File: src/rtl/uart_rx_frame_pkg.sv
// Shared definitions for the parametrised UART blocks: parity encodings,
// receiver state encoding and a constant clog2 for sizing counters.
package uart_rx_frame_pkg;

    localparam int PAR_NONE = 0;
    localparam int PAR_ODD  = 1;
    localparam int PAR_EVEN = 2;

    typedef enum logic [2:0] {
        ST_IDLE      = 3'd0,
        ST_START     = 3'd1,
        ST_DATA      = 3'd2,
        ST_PARITY    = 3'd3,
        ST_STOP      = 3'd4,
        ST_WAIT_IDLE = 3'd5
    } rx_state_t;

    function automatic int clog2(input int value);
        int result;
        int v;
        result = 0;
        v = value - 1;
        while (v > 0) begin
            result = result + 1;
            v = v >> 1;
        end
        return result;
    endfunction

endpackage

File: src/rtl/uart_bit_timer.sv
// Bit-period timer shared by the UART receive and transmit paths: free-runs
// from a clear, wraps every CLK_PER_BIT cycles, flags the half- and full-bit points.
module uart_bit_timer #(
    parameter int CLK_PER_BIT = 16
) (
    input  logic clk,
    input  logic rst_n,
    input  logic clear,
    output logic half_tick,
    output logic full_tick
);
    import uart_rx_frame_pkg::*;

    localparam int HALF_BIT = CLK_PER_BIT / 2;
    localparam int CNT_W    = clog2(CLK_PER_BIT) + 1;

    logic [CNT_W-1:0] cnt;

    assign half_tick = (cnt == CNT_W'(HALF_BIT - 1));
    assign full_tick = (cnt == CNT_W'(CLK_PER_BIT - 1));

    always_ff @(posedge clk or negedge rst_n) begin
        if (!rst_n) begin
            cnt <= '0;
        end else if (clear || full_tick) begin
            cnt <= '0;
        end else begin
            cnt <= cnt + CNT_W'(1);
        end
    end

endmodule

File: src/rtl/uart_rx_frame.sv
// Parametrised UART receiver with parity/framing/overrun reporting and a
// valid/ready output register. Define UART_RX_MAJORITY_EN for 2-of-3 voted sampling.
//
// Handshake: a word is held on data_out/flags while data_valid=1 and is
// consumed on any clock edge where data_valid && data_ready.
module uart_rx_frame #(
    parameter int CLOCK_FREQ = 16000000,
    parameter int BAUD       = 9600,
    parameter int WIDTH      = 8,
    parameter int PARITY     = 0,
    parameter int STOP_BITS  = 1
) (
    input  logic             clk,
    input  logic             rst_n,
    input  logic             rx_in,
    output logic [WIDTH-1:0] data_out,
    output logic             data_valid,
    input  logic             data_ready,
    output logic             parity_err,
    output logic             frame_err,
    output logic             overrun,
    output logic             busy
);
    import uart_rx_frame_pkg::*;

    localparam int CLK_PER_BIT = CLOCK_FREQ / BAUD;
    localparam int IDX_W       = clog2(WIDTH) + 1;

    logic             sync1;
    logic             rx_s;
    logic             sample;
    rx_state_t        state;
    rx_state_t        state_next;
    logic             timer_clear;
    logic             half_tick;
    logic             full_tick;
    logic [WIDTH-1:0] shift_q;
    logic [IDX_W-1:0] bit_idx;
    logic             perr_q;
    logic             ferr_q;
    logic             frame_done;
    logic             last_data;
    logic             last_stop;

    always_ff @(posedge clk or negedge rst_n) begin
        if (!rst_n) begin
            sync1 <= 1'b1;
            rx_s  <= 1'b1;
        end else begin
            sync1 <= rx_in;
            rx_s  <= sync1;
        end
    end

`ifdef UART_RX_MAJORITY_EN
    logic [2:0] vote_q;

    always_ff @(posedge clk or negedge rst_n) begin
        if (!rst_n) begin
            vote_q <= 3'b111;
        end else begin
            vote_q <= {vote_q[1:0], rx_s};
        end
    end

    assign sample = (vote_q[0] & vote_q[1]) | (vote_q[0] & vote_q[2]) | (vote_q[1] & vote_q[2]);
`else
    assign sample = rx_s;
`endif

    uart_bit_timer #(.CLK_PER_BIT(CLK_PER_BIT)) u_bit_timer (
        .clk       (clk),
        .rst_n     (rst_n),
        .clear     (timer_clear),
        .half_tick (half_tick),
        .full_tick (full_tick)
    );

    assign last_data = (bit_idx == IDX_W'(WIDTH - 1));
    assign last_stop = (bit_idx == IDX_W'(STOP_BITS - 1));

    always_ff @(posedge clk or negedge rst_n) begin
        if (!rst_n) begin
            state <= ST_IDLE;
        end else begin
            state <= state_next;
        end
    end

    always_comb begin
        state_next = state;
        case (state)
            ST_IDLE:      if (!rx_s) state_next = ST_START;
            ST_START:     if (half_tick) state_next = sample ? ST_IDLE : ST_DATA;
            ST_DATA:      if (full_tick && last_data)
                              state_next = (PARITY != PAR_NONE) ? ST_PARITY : ST_STOP;
            ST_PARITY:    if (full_tick) state_next = ST_STOP;
            ST_STOP:      if (full_tick && last_stop)
                              state_next = (ferr_q || !sample) ? ST_WAIT_IDLE : ST_IDLE;
            ST_WAIT_IDLE: if (rx_s) state_next = ST_IDLE;
            default:      state_next = ST_IDLE;
        endcase
    end

    always_comb begin
        busy        = (state != ST_IDLE);
        timer_clear = (state == ST_IDLE) || (state == ST_START && half_tick);
        frame_done  = (state == ST_STOP) && full_tick && last_stop;
    end

    // bit_idx counts data bits, then is reused to count stop bits
    always_ff @(posedge clk or negedge rst_n) begin
        if (!rst_n) begin
            shift_q <= '0;
            bit_idx <= '0;
            perr_q  <= 1'b0;
            ferr_q  <= 1'b0;
        end else begin
            case (state)
                ST_IDLE: begin
                    bit_idx <= '0;
                    perr_q  <= 1'b0;
                    ferr_q  <= 1'b0;
                end
                ST_DATA: if (full_tick) begin
                    shift_q <= {sample, shift_q[WIDTH-1:1]};
                    bit_idx <= last_data ? '0 : bit_idx + IDX_W'(1);
                end
                ST_PARITY: if (full_tick) begin
                    perr_q <= ((^shift_q) ^ sample) != (PARITY == PAR_ODD);
                end
                ST_STOP: if (full_tick) begin
                    bit_idx <= bit_idx + IDX_W'(1);
                    if (!sample) ferr_q <= 1'b1;
                end
                default: ;
            endcase
        end
    end

    // A completed frame is dropped only when the held word is not being taken this cycle
    always_ff @(posedge clk or negedge rst_n) begin
        if (!rst_n) begin
            data_out   <= '0;
            data_valid <= 1'b0;
            parity_err <= 1'b0;
            frame_err  <= 1'b0;
            overrun    <= 1'b0;
        end else if (frame_done && data_valid && !data_ready) begin
            overrun <= 1'b1;
        end else if (frame_done) begin
            data_out   <= shift_q;
            data_valid <= 1'b1;
            parity_err <= perr_q;
            frame_err  <= ferr_q | ~sample;
            overrun    <= 1'b0;
        end else if (data_valid && data_ready) begin
            data_valid <= 1'b0;
            overrun    <= 1'b0;
        end
    end

endmodule

File: config.mk
export PLATFORM = asap7
export DESIGN_NAME = uart_rx_frame
export DESIGN_NICKNAME = d
export VERILOG_FILES = /design/src/rtl/uart_rx_frame_pkg.sv /design/src/rtl/uart_bit_timer.sv /design/src/rtl/uart_rx_frame.sv
export SDC_FILE = /design/constraint.sdc
export NUM_CORES = 1
export LEC_CHECK = 0
export ABC_CLOCK_PERIOD_IN_PS = 340
export BUFFER_PORTS_ARGS = -buffer_cell BUFx2_ASAP7_75t_R
export CAP_MARGIN = 10
export CORE_ASPECT_RATIO = 2
export CORE_MARGIN = 0.75
export CORE_UTILIZATION = 52
export CORNER = TC
export CTS_CLUSTER_DIAMETER = 50
export DETAILED_ROUTE_END_ITERATION = 10
export GPL_ROUTABILITY_DRIVEN = 0
export GPL_TIMING_DRIVEN = 0
export PLACE_DENSITY = 0.82
export SYNTH_ARGS = -nofsm -noshare
export SYNTH_HDL_FRONTEND = slang
export SYNTH_SLANG_ARGS = --single-unit
File: constraint.sdc
# times in ps, capacitances in fF
create_clock -name clk -period 340 [get_ports clk]
set_input_delay 0 -clock clk [delete_from_list [all_inputs] [get_ports clk]]
set_output_delay 0 -clock clk [all_outputs]
set_load 5 [all_outputs]
Word-level counts from Yosys, hierarchy flattened
Index checks and enable logic that the tools add are counted.

Add/sub/neg operators: 2. Equality and inequality tests: 17. Mux-type cells: 23. Bitwise gates (word level): 4. Reductions and logical operators: 29.

Operator list (count): 2-to-1 mux 3 bit (7); != test 2 bit, second input constant (9); case mux 3 bit (6 select lines) (1); adder 12 x 1 -> 12 bit, second input constant (1); == test 12 x 10 -> 1 bit, second input constant (1); == test 12 x 11 -> 1 bit, second input constant (1); 2-to-1 mux 12 bit (1); 2-to-1 mux 4 bit (3); case mux 4 bit (3 select lines) (1); nonzero test 3 bit (3); logical AND 1 bit (8); AND reduction 2 bit (4); parity 8 bit (1); 2-to-1 mux 1 bit (7); == test 3 x 2 -> 1 bit, second input constant (2); == test 3 bit, second input constant (2); AND reduction 3 bit (2); AND reduction 6 bit (1); nonzero test 2 bit (3); adder 4 x 1 -> 4 bit, second input constant (1); == test 4 x 3 -> 1 bit, second input constant (1); logical NOT 4 bit (1); case mux 1 bit (2 select lines) (2); == test 3 x 1 -> 1 bit, second input constant (1); other kinds (7) (11).

Word-level logic and storage cells: 88. Output and inout bits: 13. Register bits after elaboration: 43. Input port bits: 4.

Longest topological paths before layout
Gate-level depths: netlist of run 1.

Depth after elaboration: 7. Depth in mapped cells: 9. Depth with buffers taken out: 6.

By module
From an unflattened synthesis of run 1, not the netlist that was laid out.

Cells, all modules: 229. Area, all modules: 34.234 µm².

By module, submodules not included: uart_rx_frame (cells each 168, seq. area each 11.751 µm², instances 1, area an instance 25.165 µm²); uart_bit_timer (cells each 61, seq. area each 4.549 µm², instances 1, area an instance 9.069 µm²).

Least setup slack after synthesis of run 1
Ideal clock, no wire load.

Path kind: flip-flop to flip-flop. From: register u_bit_timer.cnt[0]. To: register u_bit_timer.cnt[11]. Arrival time: 300.1 ps. Setup slack: 21.2 ps. Period minus slack after synthesis: 318.8 ps. Data required time: 321.2 ps. Cell stages (with the launch flop): 7. Setup time: 18.8 ps. Path buffers: 0. Cells stage by stage: DFFASRHQNx1 > OR4x1 > OR4x1 > OR2x2 > OR3x1 > XOR2x2 > AND2x2.

Word-level cells in the longest chain between the ends: 5. Elaborated cells between the ends (all ways): 7. Those cells by class: add/sub (1); eq/ne (2); mux (1); reduce/logical (3).

Ends and longest elaborated chain: start: declaration (RTL line uart_bit_timer.sv:17) `logic [CNT_W-1:0] cnt;`; start signal: assignment (RTL line uart_bit_timer.sv:28) `cnt <= cnt + CNT_W'(1);`; branches (longest 4 deep; another with adder 12 x 1 -> 12 bit); 2-to-1 mux 12 bit (*) (RTL line uart_bit_timer.sv:25) `end else if (clear || full_tick) begin`.

Mark *: on every way between the ends. A chain may end at the register's enable or synchronous reset.

Final worst setup path of run 1
Ends and elaborated chain as after synthesis.

==> metrics.csv, run 1 <==
metric,value,unit
sequential power share,44.6,%
Slew headroom,44.0,%
register bit total from synthesis,43,
Clock Root Buffer,BUFx4,
routed wire length,518,um
clock buffer depth,2,
area growth from synthesis to layout,22.9,%
Comb pwr share,6.1,%
largest family of logic cells by synthesized area,simple AND/OR/NAND/NOR gates,
setup_tns,0,ps
area occupied by multi-input gates,15.0,um^2
"Distinct cells, synth",32,
Register Area,16.3,um^2
post-synthesis xor/xnor area fraction,5.71,%
hold_ws,9.80,ps
# DRC,0,
Pins Over Slew Limit,0,
sw frac,28.7,%
Post-synth ARST share,100,%
Setup crit end kind,flip-flop,
max-cap viol count,0,
Hold Path Class,input port to flip-flop,
"Cell Area, Synth",33.7,um^2
CTS tree,built,
routed len/inst,1.32,um
M4 wire len,26,um
die area,92.6,um^2
maximum vdd drop,4140,uV
routed wl M3,311,um
standard-cell rows,41,
fraction of the mapped netlist area in simple logic gates,22.4,%
fin crit period,332,ps
"count leader, synth",DFFASRHQNx1,
Pwr Density,4770,nW/um^2
M2 wire length,166,um
IO Port Bufs,16,
vias in the first global route,2128,
Filler cells,341,
final setup fails,0,
"Seq/Total Area, Yosys",48.4,%
most area-hungry cell type in the Yosys netlist,DFFASRHQNx1,
initial DRC count,63,
Compound-Gate Fraction of Synth Area,15.8,%
worst-margin pin slew,179,ps
# diodes,0,
adder-cell share of the synthesized area,0.779,%
largest net degree at the start of global routing,42,
Clock Latency Late Sink,57,ps
number of CTS-inserted buffers,5,
Worst EP arrival,375,ps
I/O pin count,17,
all-layer global routing usage,7.64,%
share of the synthesized area in the top cell type,48.4,%
wire length of the first global-routing pass,902,um
total number of vias,2160,
fin nets,312,
status,"complete, no violations",
Syn Area/Cell,0.150,um^2
Die H,12.9,um
Initial Util,53.7,%
drt first pass iters,2,
Synth Flop Type,DFFASRHQNx1,
YS warnings,1,
CTS HTree Levels,2,
routed vias/inst,5.52,
Mapped Cells,225,
RSZ-0062 raised after global routing,false,
Int Pwr,0.000141,W
CTS clock-pin slew for the worst setup and hold paths,23,ps
synth top area cells,"DFFASRHQNx1, AND3x1, OA21x2",
Synth top cells by count,"DFFASRHQNx1, INVx1, AND3x1",
"Hold Vio Cnt, Final",0,
critical path class,flip-flop to flip-flop,
Die Width,7.19,um
PostCTS Resize Cnt,0,
fraction of layout cells with a size suffix above 1,32.7,%
post-DP HPWL,384,um
Tcrit/Tclk final,97.6,%
Startpoint Class,flip-flop,
fmax,3010,MHz
clk sinks,43,
skew final,3.03,ps
peak fanout along the critical path,6,
Worst EP required,383,ps
antenna-violating nets left,0,
Core ar.,62.8,um^2
grt ovf,0,
sw power,0.0000567,W
Clk pwr share,49.3,%
leakage,34.4,nW
==> layout by cell type, fill, tap and decap left out, drive strengths merged <==
master,count
AND2,10
AND3,25
AND4,4
AND5,1
AO21,2
AO32,1
AOI21,14
BUF,51
DFFASRHQN,43
INV,31
MAJ,2
NAND2,19
NAND3,1
NOR2,2
NOR3,1
OA21,17
OA211,1
OA31,2
OAI21,7
OAI22,2
OR2,3
OR3,10
OR4,4
OR5,1
TIEHI,43
XNOR2,7
XOR2,5
==> power groups by stage <==
| stage | registers, W | logic [W] | clock network, W |
|---|---|---|---|
| 3_3_place_gp | 0.0000910 | 0.00000943 | 0 |
| 6_report | 0.0000881 | 0.0000121 | 0.0000975 |
| 5_1_grt | 0.0000881 | 0.0000131 | 0.000103 |
| 4_1_cts | 0.0000881 | 0.0000120 | 0.0000994 |
| 3_5_place_dp | 0.0000910 | 0.00000949 | 0 |
| 2_1_floorplan | 0.0000909 | 0.00000544 | 0 |
==> cell type report <==
type | instances | area share (%)
well taps | 82 | 5.77
repair buffers | 34 | 6.13
clock inverters | 1 | 0.176
plain buffers | 10 | 2.32
clock buffers | 7 | 2.15
tie cells | 43 | 4.54
inverters | 30 | 3.20
multi-input cells | 141 | 36.3
flip-flops and latches | 43 | 39.4
==> kinds of logic after synthesis <==
logic type                 Yosys count
DFF                                 43
and+or+nand+nor                     81
buffers and inverters               40
xor gates and xnor gates            12
AOI/OAI and AO/OA                   46
adders and majority gates            2
other                                1
==> path summary, 6_finish.rpt <==
check	start	endpoint	slack, ps	cells after the start
max	u_bit_timer.cnt[0]	u_bit_timer.cnt[11]	8	6
min	rx_in	sync1	10	5
max reg2reg	u_bit_timer.cnt[0]	u_bit_timer.cnt[11]	8	6
min reg2reg	sync1	rx_s	46	1
max in group asynchronous	rst_n	bit_idx[3]	246	6
min in group asynchronous	rst_n	sync1	11	6
==> per-stage QoR <==
stage / instances / total power [W] / worst slack, ps / util (%) / cell area, um^2
CTS: 387 / 0.000199 / 0.607 / 65.4 / 41.1
global route: 391 / 0.000205 / 0.472 / 66.0 / 41.4
finish: 391 / 0.000198 / 8.05 / 66.0 / 41.4
detailed placement: 365 / 0.000100 / 3.22 / 62.3 / 39.1
global placement: 365 / 0.000100 / 4.54 / 62.3 / 39.1
floorplan: 267 / 0.0000963 / 21.2 / - / 35.5
==> flip-flops by register name, indices dropped and copies added (netlist names) <==
name	flops
parity_err	1
u_bit_timer.cnt	12
state	3
ferr_q	1
rx_s	1
overrun	1
frame_err	1
bit_idx	4
data_valid	1
perr_q	1
shift_q	8
sync1	1
data_out	8
==> repair_timing <==
item	in CTS	in global routing
endpoints found under the hold margin	45	0
setup buffers	0	4
endpoints found under the setup margin	0	1
hold buffers	14	0
==> worst max-delay path, cell delays in order (launching register included) <==
cell,delay (ps)
DFFASRHQNx1,81
OR4x1,59
OR4x1,54
OR2x2,33
OR3x1,36
XOR2x2,36
AND2x2,19
==> per-layer routing <==
layer  vias to the layer above  global-route usage, %  share of wire [%]
M4                          13                   2.18                5.0
M7                           -                      0                  0
M1                         870                      -                  -
M3                          74                   18.1                 60
M6                           0                      0                  0
M2                        1203                   13.4                 32
M5                           0                   3.09                2.5
Note: power is estimated with default switching activity, not from simulation.
==> run 2, diff against run 1 <==
--- a/config.mk
+++ b/config.mk
@@ -16,7 +16,10 @@
 export DETAILED_ROUTE_END_ITERATION = 10
 export GPL_ROUTABILITY_DRIVEN = 0
 export GPL_TIMING_DRIVEN = 0
+export MAX_ROUTING_LAYER = M5
 export PLACE_DENSITY = 0.82
 export SYNTH_ARGS = -nofsm -noshare
 export SYNTH_HDL_FRONTEND = slang
+export SYNTH_HIERARCHICAL = 1
+export SYNTH_MINIMUM_KEEP_SIZE = 0
 export SYNTH_SLANG_ARGS = --single-unit
==> run 2 against run 1 <==
Compared with the run above:
- clock power is 12% lower
- synthesized cell count is 1.8% higher
- sequential power is 2% lower
- wire length is 9.1% higher
- critical path depth is 2 higher
- synthesized area is 1.6% higher
- critical endpoint is now data_out[0]
- combinational power hardly changed
- sequential cell count stayed put
- global-route usage is 3.0 points higher
- via count is 4.3% higher
==> metrics.csv, run 2 <==
metric,value,unit,change
Clock Root Buffer,BUFx4,,
most area-hungry cell type in the Yosys netlist,DFFASRHQNx1,,
"Cell Area, Synth",34.2,um^2,+1.6%
Mapped Cells,229,,+1.8%
register bit total from synthesis,43,,unchanged
maximum vdd drop,3870,uV,-6.5%
fraction of layout cells with a size suffix above 1,35.9,%,+3.2 points
Synth Flop Type,DFFASRHQNx1,,
clock buffer depth,2,,unchanged
I/O pin count,17,,unchanged
synth top area cells,"DFFASRHQNx1, NAND2x1, OA21x2",,
"count leader, synth",DFFASRHQNx1,,
post-DP HPWL,406,um,+5.9%
max-cap viol count,0,,unchanged
fin nets,318,,+1.9%
peak fanout along the critical path,5,,-1
# diodes,0,,unchanged
largest net degree at the start of global routing,42,,unchanged
YS warnings,33,,+32
M4 wire len,28,um,+7.7%
Pins Over Slew Limit,0,,unchanged
routed len/inst,1.42,um,+6.9%
Clock Latency Late Sink,58,ps,+2 ps
share of the synthesized area in the top cell type,47.6,%,-0.78 points
total number of vias,2253,,+4.3%
CTS tree,built,,
grt ovf,0,,unchanged
Setup crit end kind,flip-flop,,
IO Port Bufs,16,,unchanged
cell count after placement,370,,+1.4%
Largest regs,"u_bit_timer/cnt x12, data_out x8, shift_q x8",,
Initial Util,52.7,%,-0.92 points
# DRC,0,,unchanged
worst setup margin,4.29,ps,-3.75 ps
Die Width,7.24,um,+0.65%
Synth top cells by count,"DFFASRHQNx1, INVx1, NAND2x1",,
Post-synth ARST share,100,%,unchanged
"Seq/Total Area, Yosys",47.6,%,-0.78 points
Startpoint Class,flip-flop,,
drt first pass iters,2,,unchanged
Pwr Density,4380,nW/um^2,-8.2%
Tcrit/Tclk final,98.7,%,+1.1 points
antenna-violating nets left,0,,unchanged
setup slack at placement,-47.5,ps,-50.8 ps
worst-margin pin slew,184,ps,+4.78 ps
Worst EP required,381,ps,-2 ps
wire length of the first global-routing pass,954,um,+5.8%
Slew headroom,42.5,%,-1.5 points
vias in the first global route,2162,,+1.6%
fin crit period,336,ps,+3.75 ps
leakage,36.3,nW,+5.5%
"non-filler cells, final",399,,+2.0%
routed vias/inst,5.65,,+2.2%
routed wl M3,350,um,+13%
routed wire length,565,um,+9.1%
standard-cell rows,42,,+2.4%
"Hold Vio Cnt, Final",0,,unchanged
number of CTS-inserted buffers,5,,unchanged
Hold Path Class,input port to flip-flop,,
M2 wire length,171,um,+3.0%
fmax,2980,MHz,-1.1%
Die H,13.0,um,+0.73%
CTS HTree Levels,2,,unchanged
Largest register FFs,12,,unchanged
critical path class,flip-flop to flip-flop,,
status,"complete, no violations",,
most frequent cells in the layout,"DFFASRHQNx1, TIEHIx1, BUFx2",,
Core ar.,64.9,um^2,+3.4%
final setup fails,0,,unchanged
die area,93.9,um^2,+1.4%
area growth from synthesis to layout,23.1,%,
"Distinct cells, synth",32,,unchanged
skew final,3.87,ps,+0.841 ps
CTS clock-pin slew for the worst setup and hold paths,26,ps,+3 ps
clk sinks,43,,unchanged
all-layer global routing usage,10.6,%,+3.0 points
RSZ-0062 raised after global routing,true,,
Worst EP arrival,377,ps,+2 ps
initial DRC count,24,,-62%
"Most flops, register",u_bit_timer/cnt,,
Syn Area/Cell,0.149,um^2,-0.13%
## run 2: changes by cell type in the layout (fill, tap and decap cells not counted), sizes merged, moves of 3 or more
cell / change
AND3: -13
AND2: +5
AND4: +5
AO21: +4
NAND2: +3
NOR2: +3
OR5: +3
## run 2: power breakdown
group | switching, W | internal [W] | total, W
clock | 0.0000540 | 0.0000317 | 0.0000857
sequential | 0.000000519 | 0.0000862 | 0.0000867
combinational | 0.00000868 | 0.00000371 | 0.0000124
total | 0.0000632 | 0.000122 | 0.000185
## run 2: worst paths after layout
check	slack, ps	endpoint	from	depth (start not counted)
worst max register to register	4	data_out[0]	u_bit_timer/cnt[3]	8
max in group asynchronous	245	state[0]	rst_n	6
worst min-delay path	8	sync1	rx_in	5
worst max-delay path	4	data_out[0]	u_bit_timer/cnt[3]	8
min in group asynchronous	9	sync1	rst_n	6
worst min register to register	46	rx_s	sync1	1
## run 2: cell type report
cell class	instances	area, um^2
fillers	361	22.8
multi-input cells	145	15.4
repair buffers	39	3.21
flip-flops and latches	43	16.3
clock inverters	3	0.292
plain buffers	8	0.860
inverters	29	1.27
tie cells	43	1.88
clock buffers	5	0.510
well taps	84	2.45
## run 2: per-stage QoR
step | setup TNS (ps) | hold slack (ps) | util [%] | total power (W) | area, um^2
floorplan | -262 | -26.7 | - | 0.0000952 | 36.0
global placement | -467 | 5.44 | 61.1 | 0.0000995 | 39.6
detailed placement | -525 | 5.58 | 61.1 | 0.0000995 | 39.6
CTS | -55.9 | 5.33 | 64.9 | 0.000186 | 42.2
global route | -21.0 | 5.38 | 64.9 | 0.000191 | 42.2
finish | 0 | 7.94 | 64.9 | 0.000185 | 42.2
## run 2: logic make-up (layout without fill, tap and decap cells)
kind of cell,count (synthesis),in the layout,synth area share [%]
AOI/OAI and AO/OA,47,47,15.1
xor gates and xnor gates,10,10,4.68
adders and majority gates,2,2,0.809
buffers and inverters,39,84,7.41
DFF,43,43,47.6
other,2,43,0.256
and+or+nand+nor,86,86,24.1
## run 2: what timing repair did
action | 4_1_cts | 5_1_grt
hold buffers | 14 | 0
setup buffers | 5 | 3
gates resized for setup | 5 | 0
endpoints found under the hold margin | 45 | 0
gates cloned | 1 | 0
endpoints found under the setup margin | 14 | 12
pin swaps | 2 | 2
## run 2: per-layer routing
layer	global-route usage (%)	share of wire, %	up-vias
M1	-	-	883
M2	14.2	30	1266
M3	19.9	62	88
M4	2.06	5.0	16
M5	2.83	2.7	0
M6	-	0	0
M7	-	0	-
## run 2: worst max-delay path: stages (launching register included)
cell and delay [ps]:
DFFASRHQNx1 67, AND4x1 36, AND4x2 41, AND2x4 23, AND5x2 34, AND4x2 37, OA21x2 36, BUFx12f 23
OA21x2 20
==> run 3, diff against run 2 <==
--- a/config.mk
+++ b/config.mk
@@ -10,14 +10,14 @@
 export CAP_MARGIN = 10
 export CORE_ASPECT_RATIO = 2
 export CORE_MARGIN = 0.75
-export CORE_UTILIZATION = 52
+export CORE_UTILIZATION = 50
 export CORNER = TC
 export CTS_CLUSTER_DIAMETER = 50
 export DETAILED_ROUTE_END_ITERATION = 10
 export GPL_ROUTABILITY_DRIVEN = 0
 export GPL_TIMING_DRIVEN = 0
 export MAX_ROUTING_LAYER = M5
-export PLACE_DENSITY = 0.82
+export PLACE_DENSITY = 0.8
 export SYNTH_ARGS = -nofsm -noshare
 export SYNTH_HDL_FRONTEND = slang
 export SYNTH_HIERARCHICAL = 1
==> run 3 against run 2 <==
Compared with the run above:
- sequential share of layout area fell by 0.55 points
- combinational power barely moved
- sequential cell count is the same
- count of clock-buffer cells in the layout unchanged
- critical path depth increased by 1
- critical endpoint is now state[1]
- via count decreased by 2.3%
- highest routed layer unchanged
==> metrics.csv, run 3 (same netlist as run 2, synthesis figures left out) <==
metric,value,unit,change
Reg2Reg Depth,9,,+1
Tcrit/Tclk final,98.1,%,-0.66 points
standard-cell rows,43,,+2.4%
total number of vias,2202,,-2.3%
Largest regs,"u_bit_timer/cnt x12, data_out x8, shift_q x8",,
clk sinks,43,,unchanged
sw power,0.0000624,W,-1.1%
Worst EP arrival,373,ps,-3 ps
Worst path max stage delay,65,ps,-2 ps
clock buffer depth,2,,unchanged
path length in cells of the critical path,9,,+1
fin nets,323,,+1.6%
Setup crit end kind,flip-flop,,
skew final,3.84,ps,-0.0260 ps
Pins Over Slew Limit,0,,unchanged
# DRC,0,,unchanged
Pwr Density,4310,nW/um^2,-1.7%
"Hold Vio Cnt, Final",0,,unchanged
Crit. Startpoint,u_bit_timer/cnt[1],,
Clock Root Buffer,BUFx4,,
initial DRC count,38,,+58%
Die H,13.2,um,+1.7%
Comb pwr share,6.6,%,about the same
Filler cells,385,,+6.6%
hold path cells,5,,unchanged
largest net degree at the start of global routing,42,,unchanged
most frequent cells in the layout,"DFFASRHQNx1, TIEHIx1, BUFx2",,
Clock Latency Late Sink,58,ps,about the same
grt ovf,0,,unchanged
max-cap viol count,0,,unchanged
Initial Util,50.6,%,-2.2 points
CTS HTree Levels,2,,unchanged
worst-margin pin slew,176,ps,-8.17 ps
IO Port Bufs,16,,unchanged
Tot Pwr,0.000184,W,-0.32%
maximum vdd drop,3430,uV,-11%
# diodes,0,,unchanged
area growth from synthesis to layout,24.9,%,
Slew headroom,45.1,%,+2.6 points
vias in the first global route,2246,,+3.9%
sequential power share,47.1,%,+0.2 points
RSZ-0062 raised after global routing,true,,
r2r setup slk,7,ps,+2 ps
peak fanout along the critical path,4,,-1
I/O pin count,17,,unchanged
drt first pass iters,2,,unchanged
Core ar.,67.7,um^2,+4.3%
status,"complete, no violations",,
Startpoint Class,flip-flop,,
routed len/inst,1.34,um,-5.0%
CP endpoint,state[1],,
wire length of the first global-routing pass,961,um,+0.73%
final setup fails,0,,unchanged
Hold Path Class,input port to flip-flop,,
fraction of layout cells with a size suffix above 1,36.9,%,+1.0 points
leakage,37.6,nW,+3.6%
r2r endpoint,state[1],,
antenna-violating nets left,0,,unchanged
Worst EP required,380,ps,about the same
Int Pwr,0.000122,W,about the same
setup_tns,0,ps,unchanged
crit path buf inv count,1,,unchanged
"Critical Path, Cell by Cell",AND4x1 > AND4x1 > BUFx3 > AND3x4 > NAND2x1 > AND4x1 > OR3x1 > OR5x1 > OAI21x1,,
CTS clock-pin slew for the worst setup and hold paths,27,ps,about the same
area occupied by multi-input gates,15.5,um^2,+0.66%
Die Width,7.35,um,+1.6%
fmax,3000,MHz,+0.68%
"Most flops, register",u_bit_timer/cnt,,
Largest register FFs,12,,unchanged
Worst R2R Start,u_bit_timer/cnt[1],,
post-DP HPWL,402,um,-1.0%
all-layer global routing usage,10.4,%,-0.26 points
Register Area,16.3,um^2,unchanged
routed vias/inst,5.42,,-3.9%
CP top delay family,simple AND/OR/NAND/NOR gates,,
Worst path slowest cell,DFFASRHQNx1,,
sw frac,33.9,%,-0.27 points
die area,97.0,um^2,+3.3%
Most Frequent Cell on Critical Path,AND4x1,,
critical path class,flip-flop to flip-flop,,
routed wire length,546,um,-3.4%
Clk pwr share,46.3,%,about the same
number of CTS-inserted buffers,5,,unchanged
CTS tree,built,,
fin crit period,333,ps,-2.26 ps
-- run 3: cell count changes in the layout (fill, tap and decap cells not counted), sizes merged --
cell | before | now
BUF | 52 | 57
-- run 3: cell type report --
| type | instances | share of cell area, % |
|---|---|---|
| Tie cell | 43 | 4.40 |
| Sequential cell | 43 | 38.1 |
| Clock inverter | 3 | 0.682 |
| Clock buffer | 5 | 1.19 |
| Buffer | 9 | 2.63 |
| Timing Repair Buffer | 43 | 7.94 |
| Inverter | 29 | 2.97 |
| Multi-Input combinational cell | 145 | 36.2 |
| Tap cell | 86 | 5.86 |
-- run 3: worst min-delay path by stage --
stage | from | endpoint | slack (ps)
6_report | data_ready | data_valid | 2
5_1_grt | data_ready | frame_err | 1
4_1_cts | data_ready | frame_err | 2
3_5_place_dp | rx_in | sync1 | 5
3_3_place_gp | rx_in | sync1 | 5
2_1_floorplan | rst_n | rx_s | -27
-- run 3: power by group through the flow --
| stage | sequential, W | combinational, W | clock [W] |
|---|---|---|---|
| 2_1_floorplan | 0.0000896 | 0.00000564 | 0 |
| 3_3_place_gp | 0.0000897 | 0.00000976 | 0 |
| 3_5_place_dp | 0.0000897 | 0.00000982 | 0 |
| 4_1_cts | 0.0000867 | 0.0000121 | 0.0000880 |
| 5_1_grt | 0.0000867 | 0.0000133 | 0.0000926 |
| 6_report | 0.0000867 | 0.0000121 | 0.0000853 |
-- run 3: what timing repair did --
| action | CTS | global route |
|---|---|---|
| hold buffers | 13 | 0 |
| setup buffers | 10 | 4 |
| endpoints found under the setup margin | 14 | 4 |
| pin swaps | 2 | 5 |
| gates resized for setup | 1 | 1 |
| endpoints found under the hold margin | 45 | 0 |
-- run 3: stage by stage --
stage,hold WS (ps),std cells,instance area [um^2],worst slack [ps],util [%]
5_1_grt,1.38,406,42.8,-2.23,63.2
4_1_cts,1.77,402,42.3,5.51,62.5
3_5_place_dp,5.47,372,39.7,-46.8,58.6
2_1_floorplan,-26.7,270,36.0,-26.2,-
3_3_place_gp,5.47,372,39.7,-43.1,58.6
6_report,1.94,406,42.8,6.55,63.2
-- run 3: layer usage --
layer / vias to the layer above / global-route usage (%) / wire (um)
M7: - / - / 0
M2: 1237 / 14.3 / 163
M3: 57 / 18.9 / 339
M4: 15 / 1.67 / 28
M6: 0 / - / 0
M5: 0 / 3.03 / 14
M1: 893 / - / -
-- run 3: worst min-delay path, cell delays in order --
cell	delay (ps)
BUFx2	13
BUFx2	19
BUFx2	20
OAI21x1	9
BUFx2	18
